[config.mk]
export PLATFORM = ihp-sg13g2
export DESIGN_NAME = reset_sequencer
export DESIGN_NICKNAME = d
export VERILOG_FILES = /design/src/rtl/reset_sequencer.sv
export SDC_FILE = /design/constraint.sdc
export NUM_CORES = 1
export LEC_CHECK = 0
export ABC_AREA = 0
export BUFFER_PORTS_ARGS = -buffer_cell sg13g2_buf_4
export CAP_MARGIN = 40
export CORE_AREA = 22 22 85 88
export DETAILED_ROUTE_END_ITERATION = 12
export DIE_AREA = 0 0 107 110
export GPL_TIMING_DRIVEN = 0
export SLEW_MARGIN = 20
export SYNTH_ARGS = -nofsm -noshare
export SYNTH_HDL_FRONTEND = slang
export SYNTH_SLANG_ARGS = --single-unit
[constraint.sdc]
create_clock -name clk -period 2.7 [get_ports clk]
set_input_delay 0.27 -clock clk [delete_from_list [all_inputs] [get_ports clk]]
set_output_delay 0.27 -clock clk [all_outputs]
set_load 0.02 [all_outputs]
[src/rtl/reset_sequencer.sv]
// Power-on reset sequencer: stretches reset until PLL lock is stable, then releases
// per-domain resets in order. Optional sticky reset-cause register via RESET_SEQ_CAUSE_EN.
module reset_sequencer #(
  parameter int unsigned NumStages     = 3,
  parameter int unsigned HoldCycles    = 16,
  parameter int unsigned StageGap      = 4,
  parameter int unsigned LockSyncDepth = 2
) (
  input  logic                 clk,
  input  logic                 reset_in,
  input  logic                 lock_in,
  input  logic                 soft_req,
  output logic [NumStages-1:0] rst_n_out,
  output logic                 ready,
  output logic [1:0]           cause
);

  localparam int unsigned CntMax = (HoldCycles > StageGap) ? HoldCycles : StageGap;
  localparam int unsigned CntW   = $clog2(CntMax) + 1;
  localparam int unsigned IdxW   = $clog2(NumStages + 1);

  localparam logic [CntW-1:0] HoldLast = CntW'(HoldCycles - 1);
  localparam logic [CntW-1:0] GapLast  = CntW'(StageGap - 1);
  localparam logic [IdxW-1:0] IdxLast  = IdxW'(NumStages - 1);

  typedef enum logic [2:0] {
    S_HOLD,
    S_WAIT_LOCK,
    S_STRETCH,
    S_RELEASE,
    S_RUN
  } state_e;

  state_e                 state_q, state_d;
  logic [CntW-1:0]        cnt_q, cnt_d;
  logic [IdxW-1:0]        idx_q, idx_d;
  logic [NumStages-1:0]   rst_q, rst_d;
  logic                   ready_q, ready_d;
  logic [LockSyncDepth-1:0] sync_q;

  logic lock_s;
  logic busy;
  logic lock_loss;
  logic soft_hit;

  // Lock synchronizer: lock_in is asynchronous to clk.
  always_ff @(posedge clk or negedge reset_in) begin
    if (!reset_in) sync_q <= '0;
    else           sync_q <= {sync_q[LockSyncDepth-2:0], lock_in};
  end

  assign lock_s    = sync_q[LockSyncDepth-1];
  assign busy      = (state_q == S_STRETCH) || (state_q == S_RELEASE) || (state_q == S_RUN);
  assign lock_loss = busy && !lock_s;
  assign soft_hit  = busy && lock_s && soft_req;

  always_ff @(posedge clk or negedge reset_in) begin
    if (!reset_in) begin
      state_q <= S_HOLD;
      cnt_q   <= '0;
      idx_q   <= '0;
      rst_q   <= '0;
      ready_q <= 1'b0;
    end else begin
      state_q <= state_d;
      cnt_q   <= cnt_d;
      idx_q   <= idx_d;
      rst_q   <= rst_d;
      ready_q <= ready_d;
    end
  end

  always_comb begin
    state_d = state_q;
    cnt_d   = cnt_q;
    idx_d   = idx_q;
    rst_d   = rst_q;
    ready_d = ready_q;

    case (state_q)
      S_HOLD: state_d = S_WAIT_LOCK;

      S_WAIT_LOCK: begin
        if (lock_s) begin
          state_d = S_STRETCH;
          cnt_d   = '0;
        end
      end

      S_STRETCH: begin
        if (cnt_q == HoldLast) begin
          rst_d[0] = 1'b1;
          cnt_d    = '0;
          idx_d    = IdxW'(1);
          if (NumStages == 1) begin
            state_d = S_RUN;
            ready_d = 1'b1;
          end else begin
            state_d = S_RELEASE;
          end
        end else begin
          cnt_d = cnt_q + CntW'(1);
        end
      end

      S_RELEASE: begin
        if (cnt_q == GapLast) begin
          for (int k = 0; k < NumStages; k++) begin
            if (idx_q == IdxW'(k)) rst_d[k] = 1'b1;
          end
          idx_d = idx_q + IdxW'(1);
          cnt_d = '0;
          if (idx_q == IdxLast) begin
            state_d = S_RUN;
            ready_d = 1'b1;
          end
        end else begin
          cnt_d = cnt_q + CntW'(1);
        end
      end

      S_RUN: ;

      default: state_d = S_HOLD;
    endcase

    // Lock loss outranks a simultaneous soft request.
    if (lock_loss) begin
      state_d = S_WAIT_LOCK;
      cnt_d   = '0;
      idx_d   = '0;
      rst_d   = '0;
      ready_d = 1'b0;
    end else if (soft_hit) begin
      state_d = S_STRETCH;
      cnt_d   = '0;
      idx_d   = '0;
      rst_d   = '0;
      ready_d = 1'b0;
    end
  end

  assign rst_n_out = rst_q;
  assign ready     = ready_q;

`ifdef RESET_SEQ_CAUSE_EN
  logic [1:0] cause_q, cause_d;

  always_comb begin
    cause_d = cause_q;
    if (lock_loss)     cause_d = 2'b01;
    else if (soft_hit) cause_d = 2'b10;
  end

  always_ff @(posedge clk or negedge reset_in) begin
    if (!reset_in) cause_q <= 2'b00;
    else           cause_q <= cause_d;
  end

  assign cause = cause_q;
`else
  assign cause = 2'b00;
`endif

endmodule

==> impl_metrics.csv, run 1 <==
group,metric,value,unit
run_status,status,"finished, final reports clean",
route,wl_per_cell,22.1,um
global_route,grt_start_max_net_pins,9,
timing,finalSetupViolCount,0,
placement,gp_congestion,0.472,
synth,synthCells,100,
flow_run,max_cap_violations,0,
critical_path,cpPeakStageDelay,0.24,ns
global_route,grt_util_metal2,9.35,%
timing,finClkSkew,0.00488,ns
route,drt_pass1_iterations,4,
global_route,grt_pass1_wl,4.39,mm
placement,placed_cells,110,
synth,synthFlopType,"dfrbpq_1",
critical_path,cp_max_fo,6,
layout,diodes,0,
route,via_count,701,
global_route,grtUsageTotal,3.52,%
floorplan,start_util,37.6,%
cts,clkLatencyLatePin,0.18,ns
timing,drv_slew,0,
floorplan,tapcell.inserted,0,
floorplan,coreArea,4040,sq um
layout,fin_nets,121,
pwr,power_density,263,nW/um^2
floorplan,dieArea,11800,sq um
critical_path,critPathArrivalTime,1.13,ns
cts,cts.sinks,15,
pwr,power,0.000446,W
timing,period_minus_slack,1.06,ns
global_route,globalRoutemetal3Util,5.19,%
layout,final_cell_count_no_fill,116,
critical_path,crit_slowest_cell,"dfrbpq_1",
critical_path,critical_path_class,"register to register",
layout,drive_gt1_share,17.2,%
critical_path,worstPathRequired,2.77,ns
timing,hold_slack,0.172,ns
cts,cts_buffers,5,
synth,avgSynthCellArea,15.2,sq um
timing,tns,0,ns
cts,post-cts-setup-buffers,0,
floorplan,fp.dieH,110,um
global_route,busiest_layer,"Metal2",
timing,fin_crit_sh,39.4,%
critical_path,path_cells,"inv_1, nor3_2, a22oi_1, o21ai_1, o21ai_1",
global_route,grt_overflow,0,
placement,hpwl,1.93,mm
route,post-route-drc-count,0,
synth,ys_seq_area_share,48.3,%
synth,yosys_warnings,1,
cts,cts_buffer_depth,2,
route,drt_iter0_drc,55,
cts,cts_root_buffer,"buf_2",
floorplan,io_pins,10,
timing,maxSlewHeadroom,89.6,%
critical_path,startpoint_type,"register",
placement,port_buffers,7,
synth,synth_cell_type_count,28,
synth,netlist_area,1520,sq um
timing,fmax,940,MHz
cts,cts_resized,0,
timing,hold_viol,0,
hold_path,min_path_type,"primary input to register",
timing,drv_fanout,0,
floorplan,die_w,107,um
global_route,grt_use_metal4,0,%
floorplan,placementRows,17,
timing,rsz0062_at_grt,"no",
layout,fillerInstances,264,
route,wl,2.57,mm
route,via_per_inst,6.04,
global_route,antenna_found_initial,0,
route,ant_nets,0,
synth,ys_seq_elements,15,
cts,clk_pin_slew_worst_paths,0.04,ns
pwr,leakagePower,152,nW
layout,utilization,41.9,%
cts,cts.hold.buffers_added,0,
global_route,grt_pass1_vias,731,
cts,htreeDepth,2,
critical_path,crit_top_cell,"o21ai_1",
pwr,peakVddDrop,0.00123,V
layout,syn_to_final_growth,11.5,%
timing,worst_pin_slew,0.262,ns
cts,cts_tree,"built",
critical_path,end_kind,"register",
==> synthesized netlist by cell type, types with 2 or more instances <==
cell	number	area, sq um
or3_1	2	25.4
or2_1	2	18.1
buf_1	3	21.8
a21oi_1	7	63.5
a21o_1	2	25.4
nor2_2	2	21.8
nand3_1	4	36.3
nor2b_1	4	36.3
a22oi_1	3	32.5
o21ai_1	14	127
nand2_2	2	21.8
inv_1	3	16.3
nand2_1	8	58.1
nand2b_1	6	54.4
dfrbpq_1	15	735
nor2_1	11	79.8
==> cell families (layout without fill, tap and decap cells) <==
| group | Yosys count | after routing | synth area share [%] |
|---|---|---|---|
| buf+inv | 8 | 23 | 4.18 |
| mux | 1 | 1 | 1.19 |
| simple gates | 49 | 49 | 29.5 |
| flops | 15 | 15 | 48.3 |
| other cells | 1 | 2 | 0.477 |
| compound gates | 26 | 26 | 16.3 |
==> state kept, by name, summed over array words and instances (netlist names) <==
signal     count
cnt_q          5
rst_n_out      3
state_q        3
idx_q          2
sync_q         2
==> layer usage <==
layer	routed length, um	part of all wire (%)	up-vias
Metal1	-	-	382
Metal2	1470	57	313
Metal3	1080	42	6
Metal4	23	0.90	0
Metal5	0	0	-
==> worst max-delay path, delay by kind of cell (launching register included) <==
kind / cells / cell delay (ns)
buffers and inverters: 1 / 0.09
and+or+nand+nor: 1 / 0.18
DFF: 1 / 0.24
AOI/OAI and AO/OA: 3 / 0.44
==> final cells by class <==
| type | instances | area [sq um] | share of cell area (%) |
|---|---|---|---|
| tie cells | 2 | 14.5 | 0.857 |
| flip-flops and latches | 15 | 735 | 43.4 |
| multi-input cells | 76 | 715 | 42.2 |
| repair buffers | 9 | 116 | 6.85 |
| clock inverters | 1 | 5.44 | 0.321 |
| clock buffers | 5 | 45.4 | 2.68 |
| inverters | 4 | 27.2 | 1.61 |
| plain buffers | 4 | 36.3 | 2.14 |
==> power breakdown <==
part / internal (W) / switching, W
Combinational: 0.0000177 / 0.0000251
Sequential: 0.000309 / 0.00000933
Clock: 0.0000376 / 0.0000475
==> path summary, 6_finish.rpt <==
| path | end | slack, ns | from | depth (start not counted) |
|---|---|---|---|---|
| worst max register to register | cnt_q[4]$_DFFE_PN0P_ | 1.64 | state_q[2]$_DFFE_PN0P_ | 5 |
| worst min-delay path | sync_q[0]$_DFF_PN0_ | 0.17 | lock_in | 1 |
| min in group asynchronous | rst_n_out[2]$_DFFE_PN0P_ | 0.52 | reset_in | 2 |
| worst min register to register | sync_q[1]$_DFF_PN0_ | 0.20 | sync_q[0]$_DFF_PN0_ | 0 |
| worst max-delay path | cnt_q[4]$_DFFE_PN0P_ | 1.64 | state_q[2]$_DFFE_PN0P_ | 5 |
| max in group asynchronous | sync_q[0]$_DFF_PN0_ | 1.88 | reset_in | 3 |
==> placed cells by master, fill, tap and decap left out, types with 2 or more instances in the layout <==
cell and count:
dfrbpq_1 15, o21ai_1 14, nor2_1 11, nand2_1 8, buf_4 8, a21oi_1 7, nand2b_1 6, buf_1 5
buf_2 5, inv_1 4, nor2b_1 4, nand3_1 4, a22oi_1 3, nand2_2 2, nor2_2 2, a21o_1 2
or2_1 2, or3_1 2, tielo 2
==> per-stage QoR <==
step / cell area [sq um] / worst slack (ns)
2_1_floorplan: 1530 / 1.77
3_3_place_gp: 1630 / 1.66
3_5_place_dp: 1640 / 1.65
4_1_cts: 1690 / 1.64
5_1_grt: 1690 / 1.53
6_report: 1690 / 1.64
Power figures use the tool's default switching activity.
==> run 2, diff against run 1 <==
clock period = 1.05 ns   (was 2.7 ns; I/O delays follow)
==> run 2 against run 1 <==
Design area grew 4.6%. Core utilization up 1.9 points. First-iteration DRC count down 11%. Non-clock buffer count rose by 7. Clock skew shrank 0.0019 ns. Critical path depth increased by 1. Power increased to 2.6 times the previous value. Largest cell class unchanged. Combinational power increased to 2.9 times the previous value.
==> impl_metrics.csv, run 2 (synthesized netlist as in run 1, its figures left out) <==
group,metric,value,unit
critical_path,startpoint_type,"register",
critical_path,crit_slowest_cell,"dfrbpq_2",
route,drt_iter0_drc,49,
layout,drive_gt1_share,21.1,%
flow_run,max_cap_violations,0,
floorplan,die_w,107,um
pwr,clockPowerShare,19.0,%
timing,fin_ws,0.0561,ns
timing,finClkSkew,0.00293,ns
route,wl_metal4,9,um
layout,fin_nets,128,
placement,port_buffers,7,
critical_path,reg2reg_slack,0.06,ns
timing,rsz0062_at_grt,"yes",
timing,period_minus_slack,0.994,ns
hold_path,min_path_type,"register to register",
timing,drv_fanout,0,
layout,fillerInstances,261,
pwr,comb_power_share,10.6,%
global_route,antenna_found_initial,0,
placement,gp_congestion,0.472,
cts,cts.sinks,15,
layout,final_cell_mix,"14 x o21ai_1, 12 x dfrbpq_1, 11 x nor2_1",
layout,final_cell_count_no_fill,123,
route,wl_metal2,1.53,mm
route,wl_per_cell,21.4,um
timing,fin_crit_sh,94.7,%
route,drt_pass1_iterations,4,
floorplan,coreArea,4040,sq um
floorplan,placementRows,17,
layout,final_common_cell,"o21ai_1",
pwr,peakVddDrop,0.00576,V
pwr,power.switching,0.000216,W
pwr,seq_power_share,70.4,%
cts,cts_tree,"built",
timing,hold_slack,0.198,ns
route,via_count,718,
cts,clkLatencyLatePin,0.19,ns
global_route,grt_pass1_vias,733,
placement,hpwl,1.93,mm
route,wl,2.63,mm
critical_path,critPathTopFamily,"flip-flops",
critical_path,end_kind,"register",
cts,cts_root_buffer,"buf_2",
pwr,power,0.00117,W
timing,worst_pin_slew,0.240,ns
timing,maxSlewHeadroom,90.4,%
critical_path,cpPeakStageDelay,0.24,ns
floorplan,fp.dieH,110,um
pwr,leakagePower,148,nW
critical_path,worstPathRequired,1.12,ns
floorplan,dieArea,11800,sq um
layout,largest_reg_flops,5,
route,ant_nets,0,
timing,hold_viol,0,
route,wl_metal3,1.09,mm
critical_path,path_cells,"inv_4, mux2_1, or3_1, buf_4, o21ai_1, nor2b_1",
placement,dp_slack,0.0137,ns
run_status,status,"finished, final reports clean",
cts,cts_buffers,5,
global_route,grtUsageTotal,3.51,%
global_route,grt_overflow,0,
layout,syn_to_final_growth,16.6,%
layout,regMostFlops,"cnt_q",
critical_path,cp_max_fo,7,
critical_path,path_buf_inv,2,
floorplan,tapcell.inserted,0,
route,via_per_inst,5.84,
cts,clk_pin_slew_worst_paths,0.05,ns
pwr,power_density,659,nW/um^2
timing,fmax,1010,MHz
floorplan,start_util,37.6,%
pwr,switching_share,18.5,%
critical_path,critical_path_class,"register to register",
floorplan,io_pins,10,
cts,cts_buffer_depth,2,
cts,htreeDepth,2,
timing,drv_slew,0,
route,post-route-drc-count,0,
critical_path,critPathArrivalTime,1.06,ns
layout,diodes,0,
pwr,internal-power,0.000951,W
global_route,grt_start_max_net_pins,9,
placement,placed_cells,110,
global_route,grt_pass1_wl,4.38,mm
timing,finalSetupViolCount,0,
run 2: cell types whose count changed in the layout (fill, tap and decap cells not counted):
cell,before,now
dlygate4sd3_1,0,1
buf_1,5,9
buf_2,5,6
nor2b_1,4,3
buf_4,8,9
dfrbpq_1,15,12
nor2b_2,1,2
dfrbpq_2,0,3
run 2: layout make-up:
cell class / instances / area [sq um] / share of cell area [%]
Tie cell: 2 / 14.5 / 0.819
Clock buffer: 5 / 45.4 / 2.56
Buffer: 4 / 36.3 / 2.05
Sequential cell: 15 / 740 / 41.8
Inverter: 4 / 27.2 / 1.54
Multi-Input combinational cell: 76 / 719 / 40.5
Clock inverter: 1 / 5.44 / 0.307
Timing Repair Buffer: 16 / 185 / 10.4
run 2: worst paths after layout:
check / start / endpoint / cells after the start
max: state_q[0]$_DFFE_PN0P_ / rst_n_out[0]$_DFFE_PN0P_ / 6
min: sync_q[0]$_DFF_PN0_ / sync_q[1]$_DFF_PN0_ / 0
max reg2reg: state_q[0]$_DFFE_PN0P_ / rst_n_out[0]$_DFFE_PN0P_ / 6
min reg2reg: sync_q[0]$_DFF_PN0_ / sync_q[1]$_DFF_PN0_ / 0
max in group asynchronous: reset_in / sync_q[0]$_DFF_PN0_ / 3
min in group asynchronous: reset_in / rst_n_out[2]$_DFFE_PN0P_ / 2
run 2: through the flow:
stage | utilization [%] | instance area [sq um] | setup TNS [ns]
finish | 43.9 | 1770 | 0
detailed placement | 40.7 | 1640 | 0
global route | 43.9 | 1770 | -0.00883
CTS | 42.4 | 1710 | 0
global placement | 40.3 | 1630 | 0
floorplan | - | 1530 | 0
run 2: routing by layer:
metal   vias to the layer above  GRT usage [%]  part of all wire [%]
Metal1                      396              -                     -
Metal2                      316           9.31                    58
Metal3                        6           5.19                    42
Metal4                        0              0                  0.34
Metal5                        -              0                     0
run 2: power by group through the flow:
| stage | clock network (W) | logic, W | registers (W) |
|---|---|---|---|
| 2_1_floorplan | 0 | 0.0000774 | 0.000823 |
| 3_3_place_gp | 0 | 0.000105 | 0.000827 |
| 3_5_place_dp | 0 | 0.000109 | 0.000829 |
| 4_1_cts | 0.000229 | 0.000119 | 0.000820 |
| 5_1_grt | 0.000251 | 0.000136 | 0.000824 |
| 6_report | 0.000222 | 0.000124 | 0.000822 |
run 2: repair_timing:
item	in CTS	in global routing
endpoints found under the hold margin	0	1
pin swaps	1	4
resized for setup	2	2
setup buffers	1	5
hold buffers	0	1
endpoints found under the setup margin	3	7
==> run 3, diff against run 2 <==
REMOVE_ABC_BUFFERS = 1   (was unset)
==> run 3 against run 2 <==
Design area grew 1.1%. Largest power group unchanged. Core utilization grew 0.49 points. Worst setup slack lost 0.028 ns. Largest cell class unchanged. Non-clock buffer count grew 3. Critical path depth is the same. Die area is the same. Sequential power is essentially flat. Count of clock-buffer cells in the layout is the same.
==> impl_metrics.csv, run 3 (synthesized netlist as in run 1, its figures left out) <==
group,metric,value,unit
route,wl_metal3,1.13,mm
placement,hpwl,1.80,mm
timing,worst_pin_slew,0.231,ns
layout,fin_nets,131,
hold_path,min_to,"state_q[2]$_DFFE_PN0P_",
critical_path,critPathArrivalTime,1.09,ns
critical_path,cp_max_fo,7,
critical_path,worstPathRequired,1.12,ns
critical_path,reg2reg_to,"state_q[0]$_DFFE_PN0P_",
critical_path,end_kind,"register",
timing,fmax,979,MHz
cts,cts_buffers,5,
critical_path,cpPeakStageDelay,0.23,ns
hold_path,worstHoldStart,"soft_req",
global_route,grt_overflow,0,
floorplan,fp.dieH,110,um
placement,placed_area,1610,sq um
layout,syn_to_final_growth,17.9,%
floorplan,die_w,107,um
critical_path,reg2reg_from,"state_q[0]$_DFFE_PN0P_",
critical_path,startpoint_type,"register",
route,wl_metal4,69,um
route,via_per_inst,6.21,
critical_path,reg2reg_depth,6,
cts,cts_root_buffer,"buf_2",
placement,placed_cells,106,
route,wl,2.67,mm
hold_path,min_path_type,"primary input to register",
critical_path,crit_slowest_cell,"dfrbpq_2",
cts,cts_buffer_depth,2,
placement,gp_congestion,0.473,
floorplan,dieArea,11800,sq um
critical_path,path_cells,"inv_4, mux2_1, or3_2, buf_2, o21ai_1, nand2b_1",
layout,final_common_cell,"o21ai_1",
floorplan,tapcell.inserted,0,
route,wl_per_cell,21.2,um
layout,largest_reg_flops,5,
timing,drv_fanout,0,
critical_path,reg2reg_slack,0.03,ns
layout,utilization,44.4,%
global_route,antenna_found_initial,0,
floorplan,start_util,37.6,%
pwr,leakagePower,147,nW
cts,cts.sinks,15,
timing,rsz0062_at_grt,"yes",
layout,final_cell_count_no_fill,126,
route,top_layer_used,"Metal4",
timing,drv_slew,0,
floorplan,coreArea,4040,sq um
placement,port_buffers,7,
timing,tns,0,ns
layout,final_cell_mix,"14 x o21ai_1, 13 x buf_1, 12 x dfrbpq_1",
route,ant_nets,0,
floorplan,placementRows,17,
timing,maxSlewHeadroom,90.8,%
critical_path,critical_path_class,"register to register",
route,post-route-drc-count,0,
layout,final_area,1790,sq um
run_status,status,"finished, final reports clean",
cts,clk_pin_slew_worst_paths,0.05,ns
cts,cts_tree,"built",
layout,regMostFlops,"cnt_q",
cts,htreeDepth,2,
timing,finClkSkew,0.00436,ns
timing,period_minus_slack,1.02,ns
flow_run,max_cap_violations,0,
route,drt_pass1_iterations,4,
floorplan,io_pins,10,
hold_path,hold_depth,4,
cts,clkLatencyLatePin,0.19,ns
global_route,grt_pass1_wl,3.88,mm
timing,finalSetupViolCount,0,
route,drt_iter0_drc,49,
layout,diodes,0,
timing,fin_crit_sh,97.3,%
route,via_count,782,
route,wl_metal2,1.47,mm
pwr,power_density,652,nW/um^2
timing,hold_viol,0,
global_route,grt_start_max_net_pins,9,
layout,drive_gt1_share,21.4,%
pwr,peakVddDrop,0.00464,V
global_route,grtUsageTotal,3.17,%
global_route,grt_pass1_vias,679,
## run 3: cell types whose count changed in the layout (fill, tap and decap cells not counted), sizes merged
cell	previous run	this run
buf	24	27
## run 3: worst max path at each step
stage                            from                        to  slack [ns]
5_1_grt        state_q[1]$_DFFE_PN0P_  rst_n_out[0]$_DFFE_PN0P_       -0.05
3_5_place_dp   state_q[1]$_DFFE_PN0P_      cnt_q[4]$_DFFE_PN0P_        0.02
3_3_place_gp   state_q[0]$_DFFE_PN0P_  rst_n_out[0]$_DFFE_PN0P_        0.01
4_1_cts        state_q[1]$_DFFE_PN0P_      cnt_q[4]$_DFFE_PN0P_       0.009
6_report       state_q[0]$_DFFE_PN0P_    state_q[0]$_DFFE_PN0P_        0.03
2_1_floorplan  state_q[0]$_DFFE_PN0P_  rst_n_out[0]$_DFFE_PN0P_        0.12
## run 3: cell type report
type                       instances  area, sq um
clock buffer                       5         45.4
tie                                2         14.5
inverter                           4         27.2
timing repair buffer              23          236
clock inverter                     1         5.44
sequential                        15          740
multi-input combinational         76          724
fill                             256         2250
## run 3: routing by layer
metal | up-vias | GRT usage [%]
Metal3 | 17 | 5.06
Metal1 | 402 | -
Metal5 | - | 0
Metal2 | 363 | 7.92
Metal4 | 0 | 0
## run 3: power by group
part           total, W  internal (W)  switching, W
clock network  0.000222     0.0000967      0.000125
registers      0.000821      0.000797     0.0000241
logic          0.000126     0.0000579     0.0000685
total           0.00117      0.000951      0.000218
## run 3: repair_timing
item | CTS | global route
endpoints found under the hold margin | 1 | 0
pin swaps | 0 | 4
resized for setup | 3 | 4
setup endpoints to repair | 1 | 8
hold buffers | 1 | 0
gates cloned | 0 | 0
setup buffers | 0 | 13
## run 3: stage by stage
stage | hold slack [ns] | total power (W) | setup slack (ns)
2_1_floorplan | 0.137 | 0.000899 | 0.122
3_3_place_gp | 0.186 | 0.000929 | 0.0107
3_5_place_dp | 0.186 | 0.000934 | 0.0195
4_1_cts | 0.163 | 0.00116 | 0.00914
5_1_grt | 0.160 | 0.00121 | -0.0468
6_report | 0.153 | 0.00117 | 0.0285
## run 3: critical path, delay by kind of cell (launching register included)
family / cells / cell delay (ns)
simple gates: 2 / 0.27
mux: 1 / 0.17
buf+inv: 2 / 0.15
flops: 1 / 0.23
compound gates: 1 / 0.09
